==> config.mk <==
export PLATFORM = asap7
export DESIGN_NAME = axil_reg_slave_flat
export DESIGN_NICKNAME = d
export VERILOG_FILES = /design/src/rtl/axil_reg_slave_if.sv /design/src/rtl/axil_reg_slave.sv /design/src/flat_wrapper.sv
export SDC_FILE = /design/constraint.sdc
export NUM_CORES = 1
export LEC_CHECK = 0
export BUFFER_PORTS_ARGS = -buffer_cell BUFx2_ASAP7_75t_R
export CORE_MARGIN = 1
export CORE_UTILIZATION = 50
export CORNER = BC
export CTS_CLUSTER_DIAMETER = 8
export DETAILED_ROUTE_END_ITERATION = 10
export PLACE_DENSITY = 0.74
export SYNTH_ARGS = -nofsm -noshare
export SYNTH_HDL_FRONTEND = slang
export SYNTH_SLANG_ARGS = --single-unit
==> constraint.sdc <==
# times in ps, capacitances in fF
create_clock -name s0_axi_aclk -period 600 [get_ports s0_axi_aclk]
set_clock_uncertainty 10 [all_clocks]
set_input_delay 120 -clock s0_axi_aclk [delete_from_list [all_inputs] [get_ports s0_axi_aclk]]
set_output_delay 120 -clock s0_axi_aclk [all_outputs]
set_load 2 [all_outputs]
==> src/rtl/axil_reg_slave_if.sv <==
// AXI4-Lite bus bundle between the interconnect master port and the register-file slave.
// Write channels AW/W/B and read channels AR/R; the clock and reset travel separately.
interface axil_reg_slave_if #(
    parameter int ADDR_WIDTH = 8,
    parameter int DATA_WIDTH = 32
);
    logic [ADDR_WIDTH-1:0]   awaddr;
    logic                    awvalid;
    logic                    awready;
    logic [DATA_WIDTH-1:0]   wdata;
    logic [DATA_WIDTH/8-1:0] wstrb;
    logic                    wvalid;
    logic                    wready;
    logic [1:0]              bresp;
    logic                    bvalid;
    logic                    bready;
    logic [ADDR_WIDTH-1:0]   araddr;
    logic                    arvalid;
    logic                    arready;
    logic [DATA_WIDTH-1:0]   rdata;
    logic [1:0]              rresp;
    logic                    rvalid;
    logic                    rready;

    modport master (
        output awaddr, awvalid, wdata, wstrb, wvalid, bready, araddr, arvalid, rready,
        input  awready, wready, bresp, bvalid, arready, rdata, rresp, rvalid
    );

    modport slave (
        input  awaddr, awvalid, wdata, wstrb, wvalid, bready, araddr, arvalid, rready,
        output awready, wready, bresp, bvalid, arready, rdata, rresp, rvalid
    );
endinterface

==> src/rtl/axil_reg_slave.sv <==
// AXI4-Lite register-file slave with independent write (AW/W/B) and read (AR/R) FSMs.
// Define AXIL_REG_SLVERR_EN to answer out-of-range accesses with SLVERR instead of OKAY.
module axil_reg_slave #(
    parameter int DATA_WIDTH = 32,
    parameter int ADDR_WIDTH = 8,
    parameter int NUM_REGS   = 8,
    parameter int BASE_ADDR  = 0
) (
    input  logic                           s0_axi_aclk,
    input  logic                           s0_axi_areset,
    axil_reg_slave_if.slave                s0_axi,
    output logic [NUM_REGS*DATA_WIDTH-1:0] reg_q,
    output logic [NUM_REGS-1:0]            reg_wr_pulse
);

    localparam int STRB_W = DATA_WIDTH / 8;
    localparam int RI_W   = $clog2(NUM_REGS);

    localparam logic [ADDR_WIDTH-1:0] BASE = ADDR_WIDTH'(BASE_ADDR);

    localparam logic [1:0] RESP_OKAY = 2'b00;
`ifdef AXIL_REG_SLVERR_EN
    localparam logic [1:0] RESP_MISS = 2'b10;
`else
    localparam logic [1:0] RESP_MISS = 2'b00;
`endif

    localparam logic [0:0] W_IDLE = 1'b0;
    localparam logic [0:0] W_RESP = 1'b1;
    localparam logic [0:0] R_IDLE = 1'b0;
    localparam logic [0:0] R_RESP = 1'b1;

    function automatic logic addr_hit(input logic [ADDR_WIDTH-1:0] a);
        logic [ADDR_WIDTH-1:0] off;
        off = a - BASE;
        return (a >= BASE) && ((off >> 2) < ADDR_WIDTH'(NUM_REGS));
    endfunction

    function automatic logic [RI_W-1:0] addr_idx(input logic [ADDR_WIDTH-1:0] a);
        logic [ADDR_WIDTH-1:0] off;
        off = (a - BASE) >> 2;
        return RI_W'(off);
    endfunction

    logic [DATA_WIDTH-1:0] regs [NUM_REGS];

    logic [0:0]            wstate;
    logic                  awready_q, wready_q, bvalid_q;
    logic [1:0]            bresp_q;
    logic                  aw_done, w_done;
    logic [ADDR_WIDTH-1:0] aw_addr_q;
    logic [DATA_WIDTH-1:0] w_data_q;
    logic [STRB_W-1:0]     w_strb_q;

    logic [0:0]            rstate;
    logic                  arready_q, rvalid_q;
    logic [1:0]            rresp_q;
    logic [DATA_WIDTH-1:0] rdata_q;

    logic                  aw_hs, w_hs, ar_hs, wr_fire, wr_hit, rd_hit;
    logic [ADDR_WIDTH-1:0] wr_addr;
    logic [DATA_WIDTH-1:0] wr_data;
    logic [STRB_W-1:0]     wr_strb;
    logic [RI_W-1:0]       wr_idx, rd_idx;

    // A half-latched write takes whichever of address/data is already held, the rest live.
    always_comb begin
        aw_hs   = s0_axi.awvalid & awready_q;
        w_hs    = s0_axi.wvalid & wready_q;
        ar_hs   = s0_axi.arvalid & arready_q;
        wr_addr = aw_done ? aw_addr_q : s0_axi.awaddr;
        wr_data = w_done ? w_data_q : s0_axi.wdata;
        wr_strb = w_done ? w_strb_q : s0_axi.wstrb;
        wr_fire = (wstate == W_IDLE) & (aw_done | aw_hs) & (w_done | w_hs);
        wr_hit  = addr_hit(wr_addr);
        wr_idx  = addr_idx(wr_addr);
        rd_hit  = addr_hit(s0_axi.araddr);
        rd_idx  = addr_idx(s0_axi.araddr);
    end

    always_ff @(posedge s0_axi_aclk) begin
        if (s0_axi_areset) begin
            for (int i = 0; i < NUM_REGS; i++) regs[i] <= '0;
        end else if (wr_fire && wr_hit) begin
            for (int k = 0; k < STRB_W; k++) begin
                if (wr_strb[k]) regs[wr_idx][8*k +: 8] <= wr_data[8*k +: 8];
            end
        end
    end

    always_ff @(posedge s0_axi_aclk) begin
        if (aw_hs) aw_addr_q <= s0_axi.awaddr;
        if (w_hs) begin
            w_data_q <= s0_axi.wdata;
            w_strb_q <= s0_axi.wstrb;
        end
    end

    always_ff @(posedge s0_axi_aclk) begin
        if (s0_axi_areset) begin
            wstate       <= W_IDLE;
            awready_q    <= 1'b0;
            wready_q     <= 1'b0;
            aw_done      <= 1'b0;
            w_done       <= 1'b0;
            bvalid_q     <= 1'b0;
            bresp_q      <= RESP_OKAY;
            reg_wr_pulse <= '0;
        end else begin
            reg_wr_pulse <= '0;
            case (wstate)
                W_IDLE: begin
                    if (aw_hs) aw_done <= 1'b1;
                    if (w_hs) w_done <= 1'b1;
                    if (wr_fire) begin
                        aw_done   <= 1'b0;
                        w_done    <= 1'b0;
                        awready_q <= 1'b0;
                        wready_q  <= 1'b0;
                        bvalid_q  <= 1'b1;
                        bresp_q   <= wr_hit ? RESP_OKAY : RESP_MISS;
                        for (int i = 0; i < NUM_REGS; i++)
                            reg_wr_pulse[i] <= wr_hit && (wr_idx == RI_W'(i));
                        wstate    <= W_RESP;
                    end else begin
                        awready_q <= ~(aw_done | aw_hs);
                        wready_q  <= ~(w_done | w_hs);
                    end
                end
                W_RESP: begin
                    if (s0_axi.bready) begin
                        bvalid_q  <= 1'b0;
                        awready_q <= 1'b1;
                        wready_q  <= 1'b1;
                        wstate    <= W_IDLE;
                    end
                end
                default: wstate <= W_IDLE;
            endcase
        end
    end

    // Read data is sampled before any same-edge write lands, so it returns the old value.
    always_ff @(posedge s0_axi_aclk) begin
        if (s0_axi_areset) begin
            rstate    <= R_IDLE;
            arready_q <= 1'b0;
            rvalid_q  <= 1'b0;
            rresp_q   <= RESP_OKAY;
            rdata_q   <= '0;
        end else begin
            case (rstate)
                R_IDLE: begin
                    if (ar_hs) begin
                        arready_q <= 1'b0;
                        rvalid_q  <= 1'b1;
                        rdata_q   <= rd_hit ? regs[rd_idx] : '0;
                        rresp_q   <= rd_hit ? RESP_OKAY : RESP_MISS;
                        rstate    <= R_RESP;
                    end else begin
                        arready_q <= 1'b1;
                    end
                end
                R_RESP: begin
                    if (s0_axi.rready) begin
                        rvalid_q  <= 1'b0;
                        arready_q <= 1'b1;
                        rstate    <= R_IDLE;
                    end
                end
                default: rstate <= R_IDLE;
            endcase
        end
    end

    for (genvar g = 0; g < NUM_REGS; g++) begin : g_reg_q
        assign reg_q[g*DATA_WIDTH +: DATA_WIDTH] = regs[g];
    end

    assign s0_axi.awready = awready_q;
    assign s0_axi.wready  = wready_q;
    assign s0_axi.bvalid  = bvalid_q;
    assign s0_axi.bresp   = bresp_q;
    assign s0_axi.arready = arready_q;
    assign s0_axi.rvalid  = rvalid_q;
    assign s0_axi.rresp   = rresp_q;
    assign s0_axi.rdata   = rdata_q;

endmodule

==> src/flat_wrapper.sv <==
// flat-port wrapper written by rule: the top's interface ports become plain ports
module axil_reg_slave_flat 
#(
    parameter int DATA_WIDTH = 32,
    parameter int ADDR_WIDTH = 8,
    parameter int NUM_REGS   = 8,
    parameter int BASE_ADDR  = 0
)
  (s0_axi_aclk, s0_axi_areset, reg_q, reg_wr_pulse, s0_axi_awaddr, s0_axi_awvalid, s0_axi_wdata, s0_axi_wstrb, s0_axi_wvalid, s0_axi_bready, s0_axi_araddr, s0_axi_arvalid, s0_axi_rready, s0_axi_awready, s0_axi_wready, s0_axi_bresp, s0_axi_bvalid, s0_axi_arready, s0_axi_rdata, s0_axi_rresp, s0_axi_rvalid);
  axil_reg_slave_if #(.ADDR_WIDTH(ADDR_WIDTH), .DATA_WIDTH(DATA_WIDTH)) s0_axi_i ();
  input  logic s0_axi_aclk;
  input  logic s0_axi_areset;
  output logic [NUM_REGS*DATA_WIDTH-1:0] reg_q;
  output logic [NUM_REGS-1:0] reg_wr_pulse;
  input wire logic [$bits(s0_axi_i.awaddr)-1:0] s0_axi_awaddr;
  input wire logic [$bits(s0_axi_i.awvalid)-1:0] s0_axi_awvalid;
  input wire logic [$bits(s0_axi_i.wdata)-1:0] s0_axi_wdata;
  input wire logic [$bits(s0_axi_i.wstrb)-1:0] s0_axi_wstrb;
  input wire logic [$bits(s0_axi_i.wvalid)-1:0] s0_axi_wvalid;
  input wire logic [$bits(s0_axi_i.bready)-1:0] s0_axi_bready;
  input wire logic [$bits(s0_axi_i.araddr)-1:0] s0_axi_araddr;
  input wire logic [$bits(s0_axi_i.arvalid)-1:0] s0_axi_arvalid;
  input wire logic [$bits(s0_axi_i.rready)-1:0] s0_axi_rready;
  output wire logic [$bits(s0_axi_i.awready)-1:0] s0_axi_awready;
  output wire logic [$bits(s0_axi_i.wready)-1:0] s0_axi_wready;
  output wire logic [$bits(s0_axi_i.bresp)-1:0] s0_axi_bresp;
  output wire logic [$bits(s0_axi_i.bvalid)-1:0] s0_axi_bvalid;
  output wire logic [$bits(s0_axi_i.arready)-1:0] s0_axi_arready;
  output wire logic [$bits(s0_axi_i.rdata)-1:0] s0_axi_rdata;
  output wire logic [$bits(s0_axi_i.rresp)-1:0] s0_axi_rresp;
  output wire logic [$bits(s0_axi_i.rvalid)-1:0] s0_axi_rvalid;
  assign s0_axi_i.awaddr = s0_axi_awaddr;
  assign s0_axi_i.awvalid = s0_axi_awvalid;
  assign s0_axi_i.wdata = s0_axi_wdata;
  assign s0_axi_i.wstrb = s0_axi_wstrb;
  assign s0_axi_i.wvalid = s0_axi_wvalid;
  assign s0_axi_i.bready = s0_axi_bready;
  assign s0_axi_i.araddr = s0_axi_araddr;
  assign s0_axi_i.arvalid = s0_axi_arvalid;
  assign s0_axi_i.rready = s0_axi_rready;
  assign s0_axi_awready = s0_axi_i.awready;
  assign s0_axi_wready = s0_axi_i.wready;
  assign s0_axi_bresp = s0_axi_i.bresp;
  assign s0_axi_bvalid = s0_axi_i.bvalid;
  assign s0_axi_arready = s0_axi_i.arready;
  assign s0_axi_rdata = s0_axi_i.rdata;
  assign s0_axi_rresp = s0_axi_i.rresp;
  assign s0_axi_rvalid = s0_axi_i.rvalid;
  axil_reg_slave #(.DATA_WIDTH(DATA_WIDTH), .ADDR_WIDTH(ADDR_WIDTH), .NUM_REGS(NUM_REGS), .BASE_ADDR(BASE_ADDR)) u_core (.s0_axi_aclk(s0_axi_aclk), .s0_axi_areset(s0_axi_areset), .s0_axi(s0_axi_i), .reg_q(reg_q), .reg_wr_pulse(reg_wr_pulse));
endmodule
Word-level counts from Yosys, hierarchy flattened
Memory sizes are Yosys's and may differ from the RTL's.
Cells that the tools add are included.
- $lt $le $gt $ge: 2
- eq/ne operators: 11
- mux-type cells: 49
- bitwise logic cells: 12
- reduce and logical (&&, ||, !) cells: 19
- operator list (kind ; count):
    32-bit two-way mux ; 3
    1-bit two-way mux ; 35
    32-bit OR reduction ; 1
    1-bit case mux with 2 select lines ; 7
    3-bit == test (second input constant) ; 4
    6-bit by 4-bit less-than comparator with 1-bit output (second input constant) ; 2
    2-bit AND reduction ; 5
    1-bit logical AND ; 9
    4-bit two-way mux ; 2
    8-bit two-way mux ; 1
    3-bit by 2-bit == test with 1-bit output (second input constant) ; 2
    1-bit AND ; 5
    1-bit inverter ; 5
    2-bit by 1-bit inequality test with 1-bit output (second input constant) ; 2
    2-bit inequality test (second input constant) ; 2
    2-bit nonzero test ; 2
    3-bit by 1-bit == test with 1-bit output (second input constant) ; 1
    3-bit logical NOT ; 1
    3-bit two-way mux ; 1
    3-bit OR reduction ; 1
    1-bit bitwise OR ; 2
- register bits after elaboration: 93
- bits in writable memories: 256
- bits of input ports: 59
- memories kept: 1
- memories (name ; words ; width ; rd ports ; clocked after memory_dff ; write ports ; line ; RTL):
    u_core.regs ; 8 ; 32 ; 9 ; 0 ; 8 ; axil_reg_slave.sv:45 ; logic [DATA_WIDTH-1:0] regs [NUM_REGS];

Logic depth before layout (Yosys ltp)
Gate-level depths: netlist (run 1).
- depth after elaboration: 10
- depth in mapped cells: 9

Worst setup path before layout (run 1)
Ideal clock, no wire load.
- path kind: input to register
- from: input s0_axi_awvalid
- to: memory u_core.regs[1][14]
- library setup time: 15.1 ps
- data arrival time: 270.0 ps
- path slack: 304.9 ps
- stages: 8
- buffers on the path: 4
- cells stage by stage: BUFx3 -> AO21x1 -> AND4x1 -> BUFx3 -> BUFx12f -> BUFx4f -> AND5x1 -> AO21x2
- RTL lines (item ; line ; RTL):
    from (decl) ; flat_wrapper.sv:16 ; input wire logic [$bits(s0_axi_i.awvalid)-1:0] s0_axi_awvalid;
    to (decl) ; axil_reg_slave.sv:45 ;

==> results of run 1 <==
==> synthesized netlist by cell type (19+ instances only) <==
master	instances	area, um^2
BUFx4f	19	2.22
AO21x2	66	6.74
NOR2x1	329	28.8
BUFx2	171	12.5
AND4x1	67	6.84
NAND2x1	138	12.1
AO21x1	270	23.6
DFFHQNx1	347	101
AND3x1	29	2.54
BUFx3	20	1.75
OA211x2	130	15.2
OR3x1	73	6.39
AND5x1	176	20.5
INVx1	320	14.0
OR4x1	28	2.86
AO32x1	32	3.73
==> per-layer routing <==
metal,part of all wire,global-route usage,vias up
M1,-,-,8206
M7,0,0,-
M5,0.047,0.0432,6
M3,0.49,0.287,1911
M4,0.12,0.0347,297
M2,0.35,0.320,12000
M6,0,0,0
==> layout make-up <==
type / count / area [um^2] / area share
multi-input combinational: 1379 / 135 / 0.453
sequential: 347 / 101 / 0.339
timing repair buffer: 380 / 28.8 / 0.0966
inverter: 322 / 14.1 / 0.0474
clock buffer: 30 / 9.33 / 0.0313
tap: 170 / 4.96 / 0.0166
clock inverter: 18 / 4.64 / 0.0156
tie: 4 / 0.175 / 0.000587
==> per-stage QoR <==
stage	instances	hold slack, ps	setup slack, ps	instance area, um^2	utilization
4_1_cts	2650	33.7	246	298	0.562
2_1_floorplan	2268	33.7	305	268	-
3_3_place_gp	2602	33.0	202	284	0.536
6_report	2650	33.5	225	298	0.562
5_1_grt	2650	34.7	223	298	0.562
3_5_place_dp	2602	33.3	197	284	0.536
==> cells by family after synthesis <==
family                 count (synthesis)  share of synthesized area
other                                  1                   0.000163
buffers and inverters                538                      0.118
flip-flops                           347                      0.378
AND/OR/NAND/NOR                      855                      0.309
AO/OA/AOI/OAI                        524                      0.195
==> flip-flops by register name (all words and copies together), names as in the netlist <==
signal	cells
u_core.s0_axi.arready	1
u_core.w_strb_q	4
u_core.s0_axi.bvalid	1
u_core.aw_addr_q	6
u_core.s0_axi.awready	1
u_core.w_data_q	32
u_core.rstate	1
u_core.s0_axi.rvalid	1
u_core.aw_done	1
u_core.reg_wr_pulse	8
u_core.s0_axi.wready	1
u_core.wstate	1
u_core.regs	256
u_core.s0_axi.rdata	32
u_core.w_done	1
==> power by group through the flow <==
stage,Sequential [mW],Clock (mW),Combinational [mW]
floorplan,0.967,0,0.241
global placement,0.973,0,0.267
CTS,0.946,0.901,0.270
finish,0.944,0.901,0.276
global route,0.945,0.925,0.283
detailed placement,0.974,0,0.269
==> final timing paths <==
| kind | cells after the start | from | end | slack, ps |
|---|---|---|---|---|
| max | 5 | u_core.w_done | u_core.regs[1][0] | 225 |
| min | 2 | u_core.s0_axi.rdata[29] | u_core.s0_axi.rdata[29] | 34 |
| max reg2reg | 5 | u_core.w_done | u_core.regs[1][0] | 225 |
| min reg2reg | 2 | u_core.s0_axi.rdata[29] | u_core.s0_axi.rdata[29] | 34 |
==> critical path, delay by kind of cell, from the launching register on <==
kind                   cells  cell delay, ps
AO/OA/AOI/OAI              2              39
buffers and inverters      1              40
AND/OR/NAND/NOR            2             115
flip-flops                 1              93
==> flow_summary.yaml, run 1 <==
pwr:
  p_per_area_nw_per_um2: 7110
  seqPwrFrac: 0.445
  ir_worst_vdd_uv: 2420
  pwr-share-comb: 0.130
  power_mw: 2.12
  leakage_nw: 195
  clockPowerShare: 0.425
  power_switching_uw: 631
  internal-power_mw: 1.49
  switching_share: 0.297
detailed_routing:
  drt_pass1_iterations: 4
  dr_total_vias: 22500
  drt_iter0_drc: 739
  antenna_left: 0
  drt-wirelength-per-cell_um: 2.96
  drt-vias-per-instance: 8.47
  routed_wl_um: 7830
  route.m3.wl_um: 3800
  drt-m2-wl_um: 2720
  wl_m4_um: 948
  drc: 0
cts:
  clkLatencyLatePin_ps: 77
  clk_pin_slew_ps: 15
  numCtsBuffers: 26
  cts_max_level: 1
  cts_setup_buffers: 0
  ctsRootBufferMaster: "BUFx8"
  clock_path_buffers: 3
  tritoncts: "done"
  cts_resized: 0
  ctsHoldBuffers: 0
  cts.sinks: 347
placed_design:
  io_buffers: 355
  post-dp-hpwl_um: 5230
  place.gp.congestion: 0.595
layout:
  drive_above_1_share: 0.264
  diodes: 0
  nets: 2519
  fillCellCount: 2743
  syn_to_final_growth_pct: 11.3
  final_common_cell: "BUFx2"
  layout_common_cells: "BUFx2 (353), DFFHQNx1 (346), NOR2x1 (329)"
worst_setup_path:
  worstPathArrival_ps: 425
  slowest_stage: "DFFHQNx2"
  worstPathRequired_ps: 650
  slowest_delay_ps: 93
  start_kind: "flop"
  end_kind: "flop"
  criticalPathCategory: "reg2reg"
  path_cells: "OAI21x1, AND4x2, BUFx6f, AND5x1, AO21x1"
  crit_fanout: 75
logic_synthesis:
  synthArstFlopShare: 0
  syn_inst: 2265
  syn_area_per_cell_um2: 0.118
  yosysSeqAreaShare: 0.378
  yosysUniqueCellTypes: 30
  synth_area_um2: 268
  ys_ff_latch: 347
  synthFlopType: "DFFHQNx1"
  yosysWarnings: 1
sta:
  rsz0062_at_grt: "no"
  setup_viol: 0
  maxSlewViolCount: 0
  fmax_ghz: 2.67
  tightest_slew_ps: 282
  period_share: 0.625
  hold_viol_final: 0
  tns_ps: 0
  post-route-min-period_ps: 375
  max_slew_margin: 0.118
global_routing:
  grt_pass1_wl_um: 11400
  grt_pass1_vias: 19700
  grt_max_degree: 101
  grt-ovfl-total: 0
  grt_usage: 0.141
flow_run:
  drv_cap: 0
run_status:
  status: "complete, no violations"
floorplan:
  dieArea_um2: 632
  fp.dieW_um: 25.1
  rows: 85
  core_um2: 530
  start_util: 0.505
  io_pins: 364
  die_h_um: 25.1
min_path:
  hold_path_class: "reg2reg"
(Power assumes the default switching activity.)
==> run 2: changes to the inputs <==
Clock period 600 ps to 360 ps, I/O delays scaled along.
==> run 2 against run 1 <==
Against the previous run:
- the flow now finishes with violations (max-slew violations)
- wire length grew 0.31%
- combinational power up 72%
- setup slack lost 180 ps
- final cell count rose by 2.8%
- global-route usage rose by 0.14 points
- die area stayed put
- via count up 0.83%
- count of clock-buffer cells in the layout grew 11
- sequential share of layout area is 0.69 points lower
- largest power group is now clock
==> flow_summary.yaml, run 2 (synthesized netlist as in run 1, its figures left out) <==
sta:
  hold_ws_ps: 2.23
  tns_ps: 0
  fmax_ghz: 3.20
  post-route-min-period_ps: 313
  setup_viol: 0
  period_share: 0.869
  max_slew_margin: -0.360
  hold_viol_final: 0
  maxSlewViolCount: 67
  rsz0062_at_grt: "no"
  setup_slack_ps: 47.1
  tightest_slew_ps: 435
placed_design:
  dp.cells: 2631
  place.gp.congestion: 0.595
  pre_cts_ws_ps: 46.5
  post-dp-hpwl_um: 5420
  io_buffers: 355
cts:
  clk_pin_slew_ps: 11
  cts.sinks: 347
  clock_path_buffers: 3
  ctsRootBufferMaster: "BUFx8"
  cts_resized: 0
  numCtsBuffers: 31
  cts_max_level: 1
  tritoncts: "done"
  clkLatencyLatePin_ps: 79
detailed_routing:
  routed_wl_um: 7860
  antenna_left: 0
  wl_m4_um: 1030
  drt-wirelength-per-cell_um: 2.89
  drc: 0
  route.m3.wl_um: 3860
  drt-m2-wl_um: 2680
  drt_pass1_iterations: 5
  drt_iter0_drc: 601
  dr_total_vias: 22600
  drt-vias-per-instance: 8.31
pwr:
  seqPwrFrac: 0.428
  leakage_nw: 201
  pwr-share-comb: 0.129
  internal-power_mw: 2.61
  p_per_area_nw_per_um2: 12100
  clockPowerShare: 0.443
  power_mw: 3.67
  switching_share: 0.289
  power_switching_mw: 1.06
  ir_worst_vdd_uv: 4370
layout:
  layout_common_cells: "BUFx2 (391), DFFHQNx1 (346), NOR2x1 (329)"
  diodes: 0
  syn_to_final_growth_pct: 13.6
  largest-register: "u_core.regs"
  fillCellCount: 2759
  final_cells: 2723
  drive_above_1_share: 0.285
  nets: 2588
  largest_register_ff_count: 256
  final_common_cell: "BUFx2"
global_routing:
  grt-ovfl-total: 0
  grt_usage: 0.142
  grt_max_degree: 99
  grt_pass1_wl_um: 11500
  grt_pass1_vias: 20100
worst_setup_path:
  r2r_slack_ps: 47
  end_kind: "flop"
  worstPathArrival_ps: 373
  crit_fanout: 40
  criticalPathCategory: "reg2reg"
  worstPathRequired_ps: 420
  start_kind: "flop"
floorplan:
  fp.dieW_um: 25.1
  rows: 85
  core_um2: 530
  die_h_um: 25.1
  dieArea_um2: 632
  io_pins: 364
  start_util: 0.505
run_status:
  violations: "max-slew violations"
  status: "finished, violations left"
flow_run:
  drv_cap: 0
min_path:
  hold_path_class: "in2reg"
==> run 2: changes by cell type in the layout (fill, tap and decap cells not counted), sizes merged <==
cell | previous run | this run
BUF | 410 | 485
INV | 329 | 330
CKINVDC | 11 | 8
==> run 2: worst max-delay path, cell delays in order, from the launching register on <==
cell      delay, ps
DFFHQNx1         66
INVx2            29
OR3x1            20
OAI21x1          72
BUFx6f           45
AND5x1           27
AO21x1           16
==> run 2: power groups by stage <==
stage          Combinational [mW]  Clock (mW)  Sequential (mW)
4_1_cts                     0.467        1.63             1.57
2_1_floorplan               0.401           0             1.61
6_report                    0.474        1.62             1.57
5_1_grt                     0.488        1.67             1.57
3_3_place_gp                0.454           0             1.62
3_5_place_dp                0.458           0             1.62
==> run 2: routing by layer <==
| layer | share of wire | global-route usage | vias up |
|---|---|---|---|
| M7 | 0.00038 | 0 | - |
| M6 | 0 | 0 | 2 |
| M5 | 0.035 | 0.0344 | 6 |
| M4 | 0.13 | 0.0434 | 262 |
| M3 | 0.49 | 0.294 | 1934 |
| M2 | 0.34 | 0.318 | 12100 |
| M1 | - | - | 8350 |
==> run 2: metrics by stage <==
| stage | util | area, um^2 |
|---|---|---|
| 2_1_floorplan | - | 268 |
| 3_3_place_gp | 0.541 | 287 |
| 3_5_place_dp | 0.541 | 287 |
| 4_1_cts | 0.573 | 304 |
| 5_1_grt | 0.574 | 304 |
| 6_report | 0.574 | 304 |
==> run 2: final cells by class <==
cell class,instances,area (um^2),share of cell area
clock buffer,41,11.1,0.0365
clock inverter,16,3.82,0.0126
inverter,322,14.1,0.0464
multi-input combinational,1379,135,0.443
sequential,347,101,0.333
tap,170,4.96,0.0163
tie,4,0.175,0.000575
timing repair buffer,444,34.1,0.112
==> run 2: repair_timing <==
item / 4_1_cts / 5_1_grt
hold buffers: 31 / 4
setup buffers: 0 / 0
endpoints found under the hold margin: 30 / 4
==> run 2: path summary, 6_finish.rpt <==
path                                              start                       to  cells after the start
worst min-delay path                    s0_axi_wstrb[1]       u_core.w_strb_q[1]                      2
worst min register to register  u_core.s0_axi.rdata[23]  u_core.s0_axi.rdata[23]                      2
worst max-delay path                     u_core.aw_done       u_core.regs[4][25]                      6
worst max register to register           u_core.aw_done       u_core.regs[4][25]                      6
==> run 3: changes to the inputs <==
==> constraint.sdc (replaced) <==
# times in ps, capacitances in fF
create_clock -name s0_axi_aclk -period 360 [get_ports s0_axi_aclk]
set_clock_uncertainty 10 [all_clocks]
set_input_delay 18 -clock s0_axi_aclk [delete_from_list [all_inputs] [get_ports s0_axi_aclk]]
set_output_delay 18 -clock s0_axi_aclk [all_outputs]
set_load 2 [all_outputs]
==> run 3 against run 2 <==
Against the previous run:
- the run now ends clean
- count of clock-buffer cells in the layout decreased by 10
- clock power shrank 9%
- global-route usage increased by 0.28 points
- cell area grew 3.9%
- sequential cell count unchanged
- wire length rose by 2.4%
- largest power group is now registers
==> flow_summary.yaml, run 3 (synthesized netlist as in run 1, its figures left out) <==
floorplan:
  dieArea_um2: 632
  start_util: 0.505
  fp.dieW_um: 25.1
  io_pins: 364
  rows: 85
  core_um2: 530
  die_h_um: 25.1
pwr:
  pwr-share-comb: 0.154
  seqPwrFrac: 0.436
  clockPowerShare: 0.410
  leakage_nw: 206
  power_switching_mw: 1.08
  power_mw: 3.60
  p_per_area_nw_per_um2: 11400
  internal-power_mw: 2.53
  ir_worst_vdd_uv: 5980
  switching_share: 0.299
worst_setup_path:
  worstPathRequired_ps: 412
  crit_fanout: 38
  path_cells: "INVx2, AO21x1, AND5x2, BUFx3, NAND3x2, AO21x2"
  slowest_delay_ps: 71
  end_kind: "flop"
  crit_family: "simple AND/OR/NAND/NOR gates"
  criticalPathCategory: "reg2reg"
  slowest_stage: "DFFHQNx1"
  worstPathArrival_ps: 368
  cp.buffers_inverters: 2
  start_kind: "flop"
cts:
  cts_max_level: 1
  clkLatencyLatePin_ps: 78
  tritoncts: "done"
  ctsRootBufferMaster: "BUFx8"
  cts.sinks: 347
  clock_path_buffers: 3
  clk_pin_slew_ps: 17
  cts_setup_buffers: 0
  numCtsBuffers: 25
global_routing:
  grt-ovfl-total: 0
  grt_pass1_wl_um: 11900
  grt_max_degree: 97
  grt_usage: 0.145
  grt_pass1_vias: 21000
detailed_routing:
  routed_wl_um: 8040
  drc: 0
  antenna_left: 0
  dr_total_vias: 23600
  drt_pass1_iterations: 4
  drt_iter0_drc: 617
  drt-wirelength-per-cell_um: 2.78
  drt-vias-per-instance: 8.15
placed_design:
  place.gp.congestion: 0.600
  io_buffers: 355
  dp.cells: 2617
  post-dp-hpwl_um: 5390
layout:
  drive_above_1_share: 0.329
  final_common_cell: "BUFx2"
  final_cells: 2893
  syn_to_final_growth_pct: 18.1
  nets: 2763
  diodes: 0
  largest-register: "u_core.regs"
  fillCellCount: 2684
  layout_common_cells: "BUFx2 (583), DFFHQNx1 (346), NOR2x1 (329)"
  largest_register_ff_count: 256
sta:
  fmax_ghz: 3.17
  tns_ps: 0
  post-route-min-period_ps: 316
  period_share: 0.877
  tightest_slew_ps: 311
  max_slew_margin: 0.0269
  maxSlewViolCount: 0
  setup_viol: 0
  hold_viol_final: 0
  rsz0062_at_grt: "no"
flow_run:
  drv_cap: 0
min_path:
  hold_path_class: "in2reg"
run_status:
  status: "complete, no violations"
## run 3: cell count changes in the layout (fill, tap and decap cells not counted), sizes merged
cell and delta:
BUF +171, CKINVDC +3, INV -4
## run 3: power groups by stage
stage                     Sequential [mW]  Clock, mW  Combinational (mW)
after detailed placement             1.62          0               0.454
after global placement               1.62          0               0.451
after floorplan                      1.61          0               0.401
final                                1.57       1.48               0.555
after CTS                            1.57       1.47               0.543
after global routing                 1.57       1.52               0.571
## run 3: worst reg2reg max path, delay by kind of cell (launching register included)
family          cells  stage delay, ps
compound gates      2              52
buf+inv             2              50
flops               1              71
simple gates        2             120
## run 3: worst paths after layout
check / start / cells past startpoint / slack (ps) / to
worst max-delay path: u_core.aw_done / 6 / 44 / u_core.regs[7][25]
worst min register to register: u_core.s0_axi.rdata[4] / 2 / 34 / u_core.s0_axi.rdata[4]
worst min-delay path: s0_axi_wvalid / 7 / 3 / u_core.w_done
worst max register to register: u_core.aw_done / 6 / 44 / u_core.regs[7][25]
## run 3: per-layer routing
| metal | global-route usage | routed length (um) | up-vias |
|---|---|---|---|
| M7 | 0 | 0 | - |
| M1 | - | - | 8693 |
| M6 | 0 | 0 | 0 |
| M5 | 0.0382 | 318 | 0 |
| M2 | 0.327 | 2770 | 12700 |
| M4 | 0.0378 | 970 | 282 |
| M3 | 0.301 | 3980 | 1928 |
## run 3: per-stage QoR
step	utilization	hold WS (ps)	setup WS, ps	area [um^2]
2_1_floorplan	-	11.6	139	268
3_3_place_gp	0.539	24.7	65.3	286
3_5_place_dp	0.539	24.7	62.9	286
4_1_cts	0.596	0.0513	64.4	316
5_1_grt	0.596	0.910	49.0	316
6_report	0.596	2.79	44.3	316
## run 3: area by class of cell
class	instances	area [um^2]	area share
clock buffers	31	9.07	0.0287
multi-input cells	1379	135	0.427
inverters	322	14.1	0.0447
well taps	170	4.96	0.0157
repair buffers	625	47.1	0.149
flip-flops and latches	347	101	0.320
tie cells	4	0.175	0.000553
clock inverters	15	4.69	0.0148
## run 3: repair_timing
item | CTS | global route
resized for setup | 0 | 0
endpoints found under the hold margin | 229 | 0
hold buffers | 230 | 0
